File: config.mk
export PLATFORM = ihp-sg13g2
export DESIGN_NAME = toy_imem_arbiter_flat
export DESIGN_NICKNAME = d
export VERILOG_FILES = /design/src/rtl/toy_imem_arbiter_if.sv /design/src/rtl/toy_imem_arbiter.sv /design/src/flat_wrapper.sv
export SDC_FILE = /design/constraint.sdc
export NUM_CORES = 1
export LEC_CHECK = 0
export ABC_AREA = 1
export BUFFER_PORTS_ARGS = -buffer_cell sg13g2_buf_4
export CAP_MARGIN = 20
export CELL_PAD_IN_SITES_DETAIL_PLACEMENT = 0
export CELL_PAD_IN_SITES_GLOBAL_PLACEMENT = 1
export CORE_ASPECT_RATIO = 0.5
export CORE_MARGIN = 35
export CORE_UTILIZATION = 23
export DETAILED_ROUTE_END_ITERATION = 8
export GPL_TIMING_DRIVEN = 0
export PLACE_DENSITY_LB_ADDON = 0.2
export SLEW_MARGIN = 10
export SYNTH_ARGS = -nofsm -noshare
export SYNTH_HDL_FRONTEND = slang
export SYNTH_SLANG_ARGS = --single-unit
File: constraint.sdc
create_clock -name clk -period 2.45 [get_ports clk]
set_input_delay 0.6125 -clock clk [delete_from_list [all_inputs] [get_ports clk]]
set_output_delay 0.6125 -clock clk [all_outputs]
set_load 0.02 [all_outputs]
File: src/rtl/toy_imem_arbiter_if.sv
// Bundle of the fetch, debug, memory and perf signals around toy_imem_arbiter.
// slave: arbiter side; master: requesters/memory side.
interface toy_imem_arbiter_if #(
    parameter int unsigned ADDR_WIDTH = 32,
    parameter int unsigned DATA_WIDTH = 32
);
    logic                  f_req_vld;
    logic                  f_req_rdy;
    logic [ADDR_WIDTH-1:0] f_req_addr;
    logic                  f_ack_vld;
    logic                  f_ack_rdy;
    logic [DATA_WIDTH-1:0] f_ack_data;
    logic                  f_flush;

    logic                  d_req_vld;
    logic                  d_req_rdy;
    logic [ADDR_WIDTH-1:0] d_req_addr;
    logic                  d_ack_vld;
    logic                  d_ack_rdy;
    logic [DATA_WIDTH-1:0] d_ack_data;

    logic                  mem_req_vld;
    logic                  mem_req_rdy;
    logic [ADDR_WIDTH-1:0] mem_req_addr;
    logic                  mem_ack_vld;
    logic                  mem_ack_rdy;
    logic [DATA_WIDTH-1:0] mem_ack_data;

    logic [31:0]           perf_drop_cnt;
    logic [31:0]           perf_conflict_cnt;

    modport slave (
        input  f_req_vld, f_req_addr, f_ack_rdy, f_flush,
        input  d_req_vld, d_req_addr, d_ack_rdy,
        input  mem_req_rdy, mem_ack_vld, mem_ack_data,
        output f_req_rdy, f_ack_vld, f_ack_data,
        output d_req_rdy, d_ack_vld, d_ack_data,
        output mem_req_vld, mem_req_addr, mem_ack_rdy,
        output perf_drop_cnt, perf_conflict_cnt
    );

    modport master (
        output f_req_vld, f_req_addr, f_ack_rdy, f_flush,
        output d_req_vld, d_req_addr, d_ack_rdy,
        output mem_req_rdy, mem_ack_vld, mem_ack_data,
        input  f_req_rdy, f_ack_vld, f_ack_data,
        input  d_req_rdy, d_ack_vld, d_ack_data,
        input  mem_req_vld, mem_req_addr, mem_ack_rdy,
        input  perf_drop_cnt, perf_conflict_cnt
    );
endinterface

File: src/rtl/toy_imem_arbiter.sv
// Round-robin fetch/debug arbiter for one in-order instruction-memory port, with a tag FIFO
// for response routing and fetch-flush dropping. Define TOY_IMEM_ARB_PERF_EN for perf counters.
module toy_imem_arbiter #(
    parameter int unsigned ADDR_WIDTH      = 32,
    parameter int unsigned DATA_WIDTH      = 32,
    parameter int unsigned MAX_OUTSTANDING = 4
) (
    input  logic              clk,
    input  logic              rst,
    toy_imem_arbiter_if.slave bus
);
    localparam int unsigned      PTR_W   = (MAX_OUTSTANDING > 1) ? $clog2(MAX_OUTSTANDING) : 1;
    localparam int unsigned      CNT_W   = PTR_W + 1;
    localparam logic [CNT_W-1:0] CNT_MAX = CNT_W'(MAX_OUTSTANDING);

    logic [MAX_OUTSTANDING-1:0] r_src;
    logic [MAX_OUTSTANDING-1:0] r_drop;
    logic [PTR_W-1:0]           r_wptr;
    logic [PTR_W-1:0]           r_rptr;
    logic [CNT_W-1:0]           r_cnt;
    logic                       r_last;

    logic                  w_busy;
    logic                  w_head_src;
    logic                  w_head_drop;
    logic                  w_pop;
    logic                  w_push;
    logic                  w_credit;
    logic                  w_any_req;
    logic                  w_win_dbg;
    logic [ADDR_WIDTH-1:0] w_win_addr;
    logic [DATA_WIDTH-1:0] w_ack_data;
    logic                  w_mem_ack_rdy;
    logic                  w_f_ack_vld;
    logic                  w_d_ack_vld;
    logic [CNT_W-1:0]      w_cnt_nxt;

    assign w_busy      = (r_cnt != '0);
    assign w_head_src  = r_src[r_rptr];
    // Flush must discard a fetch head in the same cycle, before its drop bit is written.
    assign w_head_drop = r_drop[r_rptr] | (bus.f_flush & ~w_head_src);

    always_comb begin
        w_mem_ack_rdy = 1'b0;
        w_f_ack_vld   = 1'b0;
        w_d_ack_vld   = 1'b0;
        if (w_busy) begin
            if (w_head_drop) begin
                w_mem_ack_rdy = 1'b1;
            end else if (w_head_src) begin
                w_d_ack_vld   = bus.mem_ack_vld;
                w_mem_ack_rdy = bus.d_ack_rdy;
            end else begin
                w_f_ack_vld   = bus.mem_ack_vld;
                w_mem_ack_rdy = bus.f_ack_rdy;
            end
        end
    end

    assign w_ack_data      = bus.mem_ack_data;
    assign bus.mem_ack_rdy = w_mem_ack_rdy;
    assign bus.f_ack_vld   = w_f_ack_vld;
    assign bus.d_ack_vld   = w_d_ack_vld;
    assign bus.f_ack_data  = w_ack_data;
    assign bus.d_ack_data  = w_ack_data;

    assign w_pop     = w_busy & bus.mem_ack_vld & w_mem_ack_rdy;
    assign w_credit  = (r_cnt < CNT_MAX) | w_pop;
    assign w_any_req = bus.f_req_vld | bus.d_req_vld;
    // Debug wins when it is alone, or when both contend and fetch was granted last.
    assign w_win_dbg  = bus.d_req_vld & (~bus.f_req_vld | ~r_last);
    assign w_win_addr = w_win_dbg ? bus.d_req_addr : bus.f_req_addr;

    assign bus.mem_req_vld  = w_credit & w_any_req;
    assign bus.mem_req_addr = w_win_addr;
    assign bus.f_req_rdy    = w_credit & bus.mem_req_rdy & bus.f_req_vld & ~w_win_dbg;
    assign bus.d_req_rdy    = w_credit & bus.mem_req_rdy & w_win_dbg;

    assign w_push    = w_credit & w_any_req & bus.mem_req_rdy;
    assign w_cnt_nxt = r_cnt + CNT_W'(w_push) - CNT_W'(w_pop);

    always_ff @(posedge clk or posedge rst) begin
        if (rst) begin
            r_src  <= '0;
            r_drop <= '0;
            r_wptr <= '0;
            r_rptr <= '0;
            r_cnt  <= '0;
            r_last <= 1'b1;
        end else begin
            // Marking free slots too is harmless: a push always rewrites its slot's drop bit.
            if (bus.f_flush) begin
                r_drop <= r_drop | ~r_src;
            end
            if (w_push) begin
                r_src[r_wptr]  <= w_win_dbg;
                r_drop[r_wptr] <= 1'b0;
                r_wptr         <= r_wptr + PTR_W'(1);
                r_last         <= w_win_dbg;
            end
            if (w_pop) begin
                r_rptr <= r_rptr + PTR_W'(1);
            end
            r_cnt <= w_cnt_nxt;
        end
    end

`ifdef TOY_IMEM_ARB_PERF_EN
    logic [31:0] r_drop_cnt;
    logic [31:0] r_conflict_cnt;

    always_ff @(posedge clk or posedge rst) begin
        if (rst) begin
            r_drop_cnt     <= '0;
            r_conflict_cnt <= '0;
        end else begin
            if (w_pop & w_head_drop) begin
                r_drop_cnt <= r_drop_cnt + 32'd1;
            end
            if (bus.f_req_vld & bus.d_req_vld) begin
                r_conflict_cnt <= r_conflict_cnt + 32'd1;
            end
        end
    end

    assign bus.perf_drop_cnt     = r_drop_cnt;
    assign bus.perf_conflict_cnt = r_conflict_cnt;
`else
    assign bus.perf_drop_cnt     = '0;
    assign bus.perf_conflict_cnt = '0;
`endif

endmodule
File: src/flat_wrapper.sv
// flat-port wrapper written by rule: the top's interface ports become plain ports
module toy_imem_arbiter_flat 
#(
    parameter int unsigned ADDR_WIDTH      = 32,
    parameter int unsigned DATA_WIDTH      = 32,
    parameter int unsigned MAX_OUTSTANDING = 4
)
  (clk, rst, bus_f_req_vld, bus_f_req_addr, bus_f_ack_rdy, bus_f_flush, bus_d_req_vld, bus_d_req_addr, bus_d_ack_rdy, bus_mem_req_rdy, bus_mem_ack_vld, bus_mem_ack_data, bus_f_req_rdy, bus_f_ack_vld, bus_f_ack_data, bus_d_req_rdy, bus_d_ack_vld, bus_d_ack_data, bus_mem_req_vld, bus_mem_req_addr, bus_mem_ack_rdy, bus_perf_drop_cnt, bus_perf_conflict_cnt);
  toy_imem_arbiter_if #(.ADDR_WIDTH(ADDR_WIDTH), .DATA_WIDTH(DATA_WIDTH)) bus_i ();
  input  logic clk;
  input  logic rst;
  input wire logic [$bits(bus_i.f_req_vld)-1:0] bus_f_req_vld;
  input wire logic [$bits(bus_i.f_req_addr)-1:0] bus_f_req_addr;
  input wire logic [$bits(bus_i.f_ack_rdy)-1:0] bus_f_ack_rdy;
  input wire logic [$bits(bus_i.f_flush)-1:0] bus_f_flush;
  input wire logic [$bits(bus_i.d_req_vld)-1:0] bus_d_req_vld;
  input wire logic [$bits(bus_i.d_req_addr)-1:0] bus_d_req_addr;
  input wire logic [$bits(bus_i.d_ack_rdy)-1:0] bus_d_ack_rdy;
  input wire logic [$bits(bus_i.mem_req_rdy)-1:0] bus_mem_req_rdy;
  input wire logic [$bits(bus_i.mem_ack_vld)-1:0] bus_mem_ack_vld;
  input wire logic [$bits(bus_i.mem_ack_data)-1:0] bus_mem_ack_data;
  output wire logic [$bits(bus_i.f_req_rdy)-1:0] bus_f_req_rdy;
  output wire logic [$bits(bus_i.f_ack_vld)-1:0] bus_f_ack_vld;
  output wire logic [$bits(bus_i.f_ack_data)-1:0] bus_f_ack_data;
  output wire logic [$bits(bus_i.d_req_rdy)-1:0] bus_d_req_rdy;
  output wire logic [$bits(bus_i.d_ack_vld)-1:0] bus_d_ack_vld;
  output wire logic [$bits(bus_i.d_ack_data)-1:0] bus_d_ack_data;
  output wire logic [$bits(bus_i.mem_req_vld)-1:0] bus_mem_req_vld;
  output wire logic [$bits(bus_i.mem_req_addr)-1:0] bus_mem_req_addr;
  output wire logic [$bits(bus_i.mem_ack_rdy)-1:0] bus_mem_ack_rdy;
  output wire logic [$bits(bus_i.perf_drop_cnt)-1:0] bus_perf_drop_cnt;
  output wire logic [$bits(bus_i.perf_conflict_cnt)-1:0] bus_perf_conflict_cnt;
  assign bus_i.f_req_vld = bus_f_req_vld;
  assign bus_i.f_req_addr = bus_f_req_addr;
  assign bus_i.f_ack_rdy = bus_f_ack_rdy;
  assign bus_i.f_flush = bus_f_flush;
  assign bus_i.d_req_vld = bus_d_req_vld;
  assign bus_i.d_req_addr = bus_d_req_addr;
  assign bus_i.d_ack_rdy = bus_d_ack_rdy;
  assign bus_i.mem_req_rdy = bus_mem_req_rdy;
  assign bus_i.mem_ack_vld = bus_mem_ack_vld;
  assign bus_i.mem_ack_data = bus_mem_ack_data;
  assign bus_f_req_rdy = bus_i.f_req_rdy;
  assign bus_f_ack_vld = bus_i.f_ack_vld;
  assign bus_f_ack_data = bus_i.f_ack_data;
  assign bus_d_req_rdy = bus_i.d_req_rdy;
  assign bus_d_ack_vld = bus_i.d_ack_vld;
  assign bus_d_ack_data = bus_i.d_ack_data;
  assign bus_mem_req_vld = bus_i.mem_req_vld;
  assign bus_mem_req_addr = bus_i.mem_req_addr;
  assign bus_mem_ack_rdy = bus_i.mem_ack_rdy;
  assign bus_perf_drop_cnt = bus_i.perf_drop_cnt;
  assign bus_perf_conflict_cnt = bus_i.perf_conflict_cnt;
  toy_imem_arbiter #(.ADDR_WIDTH(ADDR_WIDTH), .DATA_WIDTH(DATA_WIDTH), .MAX_OUTSTANDING(MAX_OUTSTANDING)) u_core (.clk(clk), .rst(rst), .bus(bus_i));
endmodule
==> results of run 1 <==
-- worst reg2reg max path: stages (launching register included) --
cell and delay, ns:
dfrbpq_1 0.25, nand2_1 0.10, nand3_1 0.08, nand2_2 0.09, nand2_1 0.06, nand2_2 0.06
nand2_2 0.04, nand2_2 0.11, nand2_2 0.06, nand3_1 0.07, buf_4 0.09, buf_1 0.16
nor2b_2 0.13, nand3_1 0.10, nand2_1 0.05
-- layout make-up --
class,instances,area share (%)
plain buffers,133,15.4
clock buffers,5,1.87
inverters,16,1.50
multi-input cells,108,20.5
flip-flops and latches,16,12.4
tie cells,64,7.36
repair buffers,181,40.9
-- synth_stat cells, drive strengths merged --
cell    count  area [sq um]
a22oi       2          21.7
nand2      21           174
a21oi       8          78.0
dfrbpq     16           784
xor2        3          43.5
o21ai       3          27.2
nand3       7          63.5
nor3        2          18.1
xnor2       4          58.1
nand4       2          21.8
nor2b       4          47.2
nor2       14           105
and2        1          9.07
inv        16          94.3
buf       133           974
mux2       32           581
nand2b      5          45.4
tielo       1          7.26
-- metrics by stage --
stage | power, mW | instance area [sq um] | util [%]
detailed placement | 1.48 | 6190 | 47.2
CTS | 1.70 | 6310 | 48.1
floorplan | 1.11 | 3610 | -
global placement | 1.47 | 6140 | 46.8
global route | 1.79 | 6310 | 48.1
finish | 1.69 | 6310 | 48.1
-- layer usage --
layer | GRT usage, % | part of all wire [%]
Metal2 | 14.3 | 51
Metal5 | 0.376 | 1.5
Metal3 | 10.9 | 46
Metal4 | 0.486 | 1.9
-- logic make-up (layout without fill, tap and decap cells) --
kind of cell / count (synthesis) / in the layout / share of synthesized area (%)
mux: 32 / 32 / 18.4
buf+inv: 149 / 335 / 33.9
compound gates: 13 / 13 / 4.03
xor+xnor: 7 / 7 / 3.22
simple gates: 56 / 56 / 15.4
flops: 16 / 16 / 24.9
other cells: 1 / 64 / 0.230
-- state kept, by name, indices dropped and copies added, names as in the netlist --
signal and count:
u_core.r_last 1, u_core.r_drop 4, u_core.r_cnt 3, u_core.r_rptr 2
u_core.r_src 4, u_core.r_wptr 2
-- worst min path at each step --
stage                                           from                         end  slack [ns]  depth (start not counted)
after floorplan           u_core.r_drop[2]$_DFF_PP0_  u_core.r_drop[2]$_DFF_PP0_        0.27                          2
after global placement    u_core.r_drop[2]$_DFF_PP0_  u_core.r_drop[2]$_DFF_PP0_        0.28                          2
after detailed placement  u_core.r_drop[2]$_DFF_PP0_  u_core.r_drop[2]$_DFF_PP0_        0.28                          2
after CTS                 u_core.r_drop[2]$_DFF_PP0_  u_core.r_drop[2]$_DFF_PP0_        0.29                          2
after global routing      u_core.r_drop[2]$_DFF_PP0_  u_core.r_drop[2]$_DFF_PP0_        0.31                          2
final                     u_core.r_drop[2]$_DFF_PP0_  u_core.r_drop[2]$_DFF_PP0_        0.29                          2
-- power by group through the flow --
stage	registers, mW	logic (mW)	clock network [mW]
2_1_floorplan	0.575	0.539	0
5_1_grt	0.602	0.963	0.230
4_1_cts	0.591	0.889	0.222
3_5_place_dp	0.593	0.885	0
6_report	0.589	0.887	0.218
3_3_place_gp	0.594	0.872	0
-- timing repair --
| item | in CTS | in global routing |
|---|---|---|
| cloned | 0 | 0 |
| endpoints found under the hold margin | 0 | 0 |
| pin swaps | 0 | 0 |
| endpoints found under the setup margin | 1 | 14 |
| gates resized for setup | 1 | 2 |
-- placed cells by master (no fill, tap or decap), types with 5 or more instances in the layout --
cell,netlist,layout
buf_4,1,175
buf_1,131,135
tielo,1,64
mux2_1,32,32
dfrbpq_1,16,16
nand2_1,15,15
inv_1,14,14
nor2_1,13,13
nand3_1,7,7
a21oi_1,7,7
nand2_2,6,6
nand2b_1,5,5
buf_8,0,5
==> impl_metrics.yaml, run 1 <==
layout:
  layout-drive-gt1-share_pct: 37.7
  fill_cells: 807
  syn2layout_area_growth_pct: 100
  layout.cells.non_filler: 523
  num_antenna_cells: 0
  num-nets-final: 630
  multi_input_area_sq_mm: 0.00129
  regArea_sq_um: 784
power_and_ir_drop:
  p_switching_mw: 0.581
  p_int_mw: 1.11
  clockPowerShare_pct: 12.9
  seqPwrFrac_pct: 34.8
  cellPowerDensity_mw_per_mm2: 269
  p_comb_share_pct: 52.4
  ir_worst_vdd_v: 0.0155
  power_leakage_nw: 479
  swShare_pct: 34.3
yosys:
  avgSynthCellArea_sq_um: 11.5
  synth-seq-cells: 16
  syn_area_sq_mm: 0.00315
  synthCells: 274
  synth_seq_area_share_pct: 24.9
  synth_cell_types: 26
  yosysWarnings: 1
worst_setup_path:
  startpoint_type: "input port"
  crit_path_cell_trace: "buf_4 -> inv_1 -> a21oi_1 -> buf_1 -> buf_2 -> buf_2 -> buf_1 -> mux2_1 -> buf_4"
  critPathRequiredTime_ns: 1.84
  regToRegEndpoint: "u_core.r_src[1]$_DFFE_PP0P_"
  path_buf_inv: 7
  crit_type: "in2out"
  reg2reg_slack_ns: 0.88
  r2r_start: "u_core.r_rptr[0]$_DFFE_PP0P_"
  end_kind: "output pin"
  cp_slowest_cell: "mux2_1"
  reg2reg_depth: 14
  startpoint: "bus_d_req_vld"
  cp.depth: 9
  critPathMaxFanout: 8
  cp.arrival_ns: 1.66
  cpPeakStageDelay_ns: 0.21
  cp-endpoint: "bus_mem_req_addr[18]"
  critPathTopFamily: "buffers and inverters"
detailed_routing:
  wirelength_um: 18300
  drtAntennaViolNets: 0
  wl_per_cell_um: 34.9
  wl_metal2_um: 9230
  firstDrtPassIters: 4
  viasPerCell: 4.10
  dr_wl_metal4_um: 354
  wl_metal3_um: 8400
  vias: 2145
  route.detailed.drc: 0
  drt_iter0_drc: 63
clock_tree:
  post-cts-setup-buffers: 0
  clkSinkCount: 16
  clock_latency_ns: 0.14
  cts_tree: "built"
  ctsHoldBuffers: 0
  cts.path.max_buffers: 2
  cts_max_level: 2
  cts_made_buffers: 5
  clkTransAtPathRegs_ns: 0.02
  root_buffer: "buf_8"
placed_design:
  dp_hpwl_um: 17600
  dp_cells: 518
  gp_congestion: 0.637
  io_buffers: 174
  dp_slack_ns: -0.000975
global_route:
  grt.overflow.total: 0
  grt_pass1_vias: 2351
  antenna_found_initial: 0
  grt_pass1_wl_um: 23400
  gr-usage-all-layers_pct: 6.44
  grt_start_max_net_pins: 9
timing:
  clock.fmax_ghz: 0.439
  holdWs_ns: 0.287
  final-max-slew-violation-count: 0
  fin_crit_sh_pct: 92.9
  finalCriticalPeriod_ns: 2.28
  relSlewSlack_pct: 90.5
  clock_skew_ns: 0.00162
  finalSetupViolCount: 0
  grt_setup_unrepaired: "false"
  worstMarginPinSlew_ns: 0.239
  tns_ns: 0
  setup_ws_ns: 0.174
  final_hold_viol_count: 0
  drv_fanout: 0
status:
  status: "finished clean"
floorplan:
  core_area_sq_mm: 0.0131
  row_count: 21
  start_util_pct: 24.1
  die_x_um: 236
  dieArea_sq_mm: 0.0360
  die_y_um: 153
  tap_cells: 0
  io_pins: 271
flow_run:
  cap_violations: 0
hold_path:
  hold_class: "reg2reg"
Note: power is estimated with default switching activity, not from simulation.
==> run 2, diff against run 1 <==
GPL_TIMING_DRIVEN = unset   (was 0)
==> run 2 against run 1 <==
Against the previous run: highest routed layer unchanged; largest cell class unchanged; wire length shrank 28%; sequential power is essentially flat; final area decreased by 30%; maximum frequency increased by 8.6%; core utilization down 14 points; first-iteration DRC count decreased by 35%; clock skew barely moved; power fell by 8.4%; critical path depth down 2; critical path type unchanged; combinational power fell by 17%.
==> impl_metrics.yaml, run 2 (synthesis gave the netlist of run 1 again) <==
status:
  status: "finished clean"
floorplan:
  dieArea_sq_mm: 0.0360
  die_y_um: 153
  die_x_um: 236
  core_area_sq_mm: 0.0131
  start_util_pct: 24.1
  row_count: 21
  tap_cells: 0
  io_pins: 271
timing:
  holdWs_ns: 0.293
  drv_fanout: 0
  clock.fmax_ghz: 0.477
  tns_ns: 0
  final_hold_viol_count: 0
  grt_setup_unrepaired: "false"
  worstMarginPinSlew_ns: 0.212
  final-max-slew-violation-count: 0
  finalCriticalPeriod_ns: 2.10
  relSlewSlack_pct: 91.6
  clock_skew_ns: 0.00208
  finalSetupViolCount: 0
  fin_crit_sh_pct: 85.5
clock_tree:
  post-cts-setup-buffers: 0
  clock_latency_ns: 0.14
  root_buffer: "buf_8"
  ctsHoldBuffers: 0
  cts_max_level: 2
  clkSinkCount: 16
  cts_made_buffers: 5
  cts_resized: 0
  clkTransAtPathRegs_ns: 0.02
  cts.path.max_buffers: 2
  cts_tree: "built"
layout:
  num_antenna_cells: 0
  layout_commonest_cell: "buf_4"
  final_cell_mix: "buf_4 (110), tielo (64), mux2_1 (32)"
  largest_registers: "u_core.r_drop: 4 flops, u_core.r_src: 4 flops, u_core.r_cnt: 3 flops"
  fill_cells: 868
  fin_area_sq_mm: 0.00443
  syn2layout_area_growth_pct: 40.6
  final_core_utilization_pct: 33.8
  num-nets-final: 437
  layout-drive-gt1-share_pct: 39.4
global_route:
  grt.overflow.total: 0
  grtUsagemetal2_pct: 11.2
  gr-usage-all-layers_pct: 4.70
  grt_pass1_wl_um: 17100
  busiest_layer: "Metal2"
  use_metal3_pct: 7.56
  grt_start_max_net_pins: 9
  antenna_found_initial: 0
  grt_use_metal4_pct: 0.308
  grt_pass1_vias: 1718
worst_setup_path:
  crit_path_frequent_cell: "buf_4"
  cp_slowest_cell: "buf_1"
  startpoint: "bus_d_req_vld"
  startpoint_type: "input port"
  crit_path_cell_trace: "buf_4 -> inv_1 -> a21oi_1 -> buf_2 -> buf_1 -> mux2_1 -> buf_4"
  critPathMaxFanout: 8
  r2r_start: "u_core.r_rptr[0]$_DFFE_PP0P_"
  critPathRequiredTime_ns: 1.84
  crit_type: "in2out"
  cpPeakStageDelay_ns: 0.23
  cp.arrival_ns: 1.48
  end_kind: "output pin"
detailed_routing:
  drtAntennaViolNets: 0
  wl_metal2_um: 7150
  dr_wl_metal4_um: 251
  wl_metal3_um: 5750
  vias: 1580
  wl_per_cell_um: 40.1
  route.detailed.drc: 0
  wirelength_um: 13200
  drt_iter0_drc: 41
  firstDrtPassIters: 4
  viasPerCell: 4.79
power_and_ir_drop:
  swShare_pct: 33.7
  seqPwrFrac_pct: 38.0
  power_leakage_nw: 575
  clockPowerShare_pct: 14.4
  ir_worst_vdd_v: 0.00303
  p_int_mw: 1.03
  p_comb_share_pct: 47.6
  p_switching_mw: 0.523
  cellPowerDensity_mw_per_mm2: 350
placed_design:
  gp_congestion: 0.627
  dp_hpwl_um: 12400
  io_buffers: 110
  place_area_sq_mm: 0.00432
hold_path:
  hold_class: "reg2reg"
  min_from: "u_core.r_drop[2]$_DFF_PP0_"
flow_run:
  cap_violations: 0
-- run 2: cell types whose count changed in the layout (fill, tap and decap cells not counted), sizes merged --
cell  delta
buf    -193
-- run 2: critical path: cells and delay by family --
kind / cells / cell delay [ns]
AO/OA/AOI/OAI: 1 / 0.08
multiplexers: 1 / 0.21
buffers and inverters: 5 / 0.57
-- run 2: final cells by class --
class | instances | area, sq um | area share (%)
repair buffers | 121 | 1680 | 37.9
multi-input cells | 108 | 1290 | 29.2
flip-flops and latches | 16 | 784 | 17.7
tie cells | 64 | 464 | 10.5
clock buffers | 5 | 118 | 2.66
inverters | 16 | 94.3 | 2.13
-- run 2: worst paths after layout --
kind                       depth (start not counted)                           to  slack, ns
min in group asynchronous                          2   u_core.r_drop[1]$_DFF_PP0_       0.84
hold reg to reg                                    2   u_core.r_drop[2]$_DFF_PP0_       0.29
setup / recovery                                   7         bus_mem_req_addr[19]       0.35
max in group asynchronous                          4   u_core.r_drop[2]$_DFF_PP0_       1.21
hold / removal                                     2   u_core.r_drop[2]$_DFF_PP0_       0.29
setup reg to reg                                  13  u_core.r_src[1]$_DFFE_PP0P_       0.86
-- run 2: routing by layer --
metal	vias up	part of all wire, %
Metal1	801	-
Metal2	738	54
Metal3	37	43
Metal4	4	1.9
Metal5	-	0.63
-- run 2: stage by stage --
step / std cells / worst slack (ns) / power [mW]
finish: 330 / 0.354 / 1.55
CTS: 330 / 0.313 / 1.56
floorplan: 337 / 0.467 / 1.11
detailed placement: 325 / 0.314 / 1.33
global route: 330 / 0.258 / 1.65
global placement: 325 / 0.346 / 1.33
-- run 2: power by group through the flow --
| stage | sequential, mW | clock [mW] | combinational (mW) |
|---|---|---|---|
| after global routing | 0.599 | 0.238 | 0.810 |
| after CTS | 0.592 | 0.229 | 0.742 |
| final | 0.589 | 0.224 | 0.739 |
| after global placement | 0.596 | 0 | 0.739 |
| after floorplan | 0.575 | 0 | 0.539 |
| after detailed placement | 0.595 | 0 | 0.738 |
==> run 3, diff against run 2 <==
BUFFER_PORTS_ARGS = -buffer_cell sg13g2_buf_2   (was -buffer_cell sg13g2_buf_4)
==> run 3 against run 2 <==
Against the previous run: die area stayed put; maximum frequency is 1.6% higher; clock skew is 0.0015 ns lower; core utilization is 4.4 points lower; count of clock-buffer cells in the layout stayed put; combinational power is 9.6% lower; non-clock buffer count is 1 lower; wire length is 2.9% lower; largest power group unchanged.
==> impl_metrics.yaml, run 3 (synthesis gave the netlist of run 1 again) <==
timing:
  finalCriticalPeriod_ns: 2.06
  fin_crit_sh_pct: 84.2
  final-max-slew-violation-count: 0
  final_hold_viol_count: 0
  worstMarginPinSlew_ns: 0.206
  tns_ns: 0
  relSlewSlack_pct: 91.8
  finalSetupViolCount: 0
  setup_ws_ns: 0.386
  drv_fanout: 0
  clock_skew_ns: 0.000553
  clock.fmax_ghz: 0.485
  grt_setup_unrepaired: "false"
layout:
  syn2layout_area_growth_pct: 22.4
  final_cell_mix: "buf_2 (111), tielo (64), mux2_1 (32)"
  final_core_utilization_pct: 29.4
  num_antenna_cells: 0
  fill_cells: 909
  layout_commonest_cell: "buf_2"
  multi_input_area_sq_mm: 0.00129
  largest_registers: "u_core.r_drop: 4 flops, u_core.r_src: 4 flops, u_core.r_cnt: 3 flops"
  layout.cells.non_filler: 329
  num-nets-final: 436
  layout-drive-gt1-share_pct: 39.8
  regArea_sq_um: 784
floorplan:
  io_pins: 271
  start_util_pct: 24.1
  dieArea_sq_mm: 0.0360
  tap_cells: 0
  row_count: 21
  die_x_um: 236
  core_area_sq_mm: 0.0131
  die_y_um: 153
worst_setup_path:
  critPathMaxFanout: 7
  cp_slowest_cell: "nand2_2"
  critPathTopFamily: "simple AND/OR/NAND/NOR gates"
  reg2reg_depth: 13
  critPathRequiredTime_ns: 1.84
  regToRegEndpoint: "u_core.r_src[1]$_DFFE_PP0P_"
  crit_type: "in2out"
  crit_path_cell_trace: "buf_2 -> nor2b_1 -> nand2_2 -> nand2_2 -> nand3_1 -> nor2_1 -> buf_2"
  cpPeakStageDelay_ns: 0.18
  reg2reg_slack_ns: 0.84
  path_buf_inv: 2
  end_kind: "output pin"
  startpoint_type: "input port"
  r2r_start: "u_core.r_rptr[0]$_DFFE_PP0P_"
  cp.arrival_ns: 1.45
clock_tree:
  cts_resized: 0
  cts.path.max_buffers: 2
  root_buffer: "buf_8"
  post-cts-setup-buffers: 0
  clkSinkCount: 16
  ctsHoldBuffers: 0
  clkTransAtPathRegs_ns: 0.02
  cts_made_buffers: 5
  cts_tree: "built"
  clock_latency_ns: 0.14
  cts_max_level: 2
detailed_routing:
  wl_per_cell_um: 39.1
  drt_iter0_drc: 83
  wirelength_um: 12900
  vias: 1559
  viasPerCell: 4.74
  drtAntennaViolNets: 0
  route.detailed.drc: 0
  firstDrtPassIters: 4
placed_design:
  dp_cells: 324
  gp_congestion: 0.627
  io_buffers: 110
  dp_slack_ns: 0.378
  dp_hpwl_um: 11900
hold_path:
  hold_path_end: "u_core.r_drop[2]$_DFF_PP0_"
  min_from: "u_core.r_drop[2]$_DFF_PP0_"
  hold_class: "reg2reg"
  whs_path_depth: 2
flow_run:
  cap_violations: 0
global_route:
  gr-usage-all-layers_pct: 4.53
  grt_pass1_vias: 1725
  grt_start_max_net_pins: 9
  antenna_found_initial: 0
  grt.overflow.total: 0
  grt_pass1_wl_um: 16600
status:
  status: "finished clean"
power_and_ir_drop:
  ir_worst_vdd_v: 0.00491
  power_leakage_nw: 596
  total_power_mw: 1.48
  cellPowerDensity_mw_per_mm2: 384
## run 3: cell types whose count changed in the layout (fill, tap and decap cells not counted), sizes merged
cell and delta:
buf -1
## run 3: worst min-delay path, cell delays in order, from the launching register on
cell      delay (ns)
dfrbpq_1        0.17
a21oi_1         0.05
nor2_1          0.04
## run 3: final cells by class
class	count	area share [%]
multi-input cells	108	33.5
repair buffers	120	28.6
flip-flops and latches	16	20.3
tie cells	64	12.0
clock buffers	5	3.06
inverters	16	2.44
## run 3: how the worst max path moves through the flow
stage                                       from                  end  slack (ns)  cells past startpoint
floorplan                          bus_d_req_vld  bus_mem_req_addr[0]        0.47                      5
global placement                   bus_d_req_vld  bus_mem_req_addr[5]        0.39                      7
detailed placement               bus_mem_ack_vld        bus_d_req_rdy        0.38                      7
CTS                              bus_mem_ack_vld        bus_d_req_rdy        0.38                      7
global route        u_core.r_rptr[0]$_DFFE_PP0P_        bus_d_req_rdy        0.28                     11
finish                           bus_mem_ack_vld        bus_d_req_rdy        0.39                      7
## run 3: where the power goes
group          switching (mW)  internal (mW)
logic                   0.372          0.296
clock network          0.0729          0.150
registers              0.0693          0.522
total                   0.514          0.969
## run 3: stage by stage
| stage | area [sq um] | hold WS, ns |
|---|---|---|
| after detailed placement | 3740 | 0.289 |
| after global placement | 3740 | 0.286 |
| final | 3860 | 0.296 |
| after floorplan | 3610 | 0.267 |
| after global routing | 3860 | 0.314 |
| after CTS | 3860 | 0.296 |
## run 3: layer usage
layer   wire length [um]  global-route usage, %  vias up
Metal5                58                 0.0772        -
Metal4               104                  0.213        2
Metal3              5580                   7.21       22
Metal2              7110                   11.0      738
Metal1                 -                      -      797
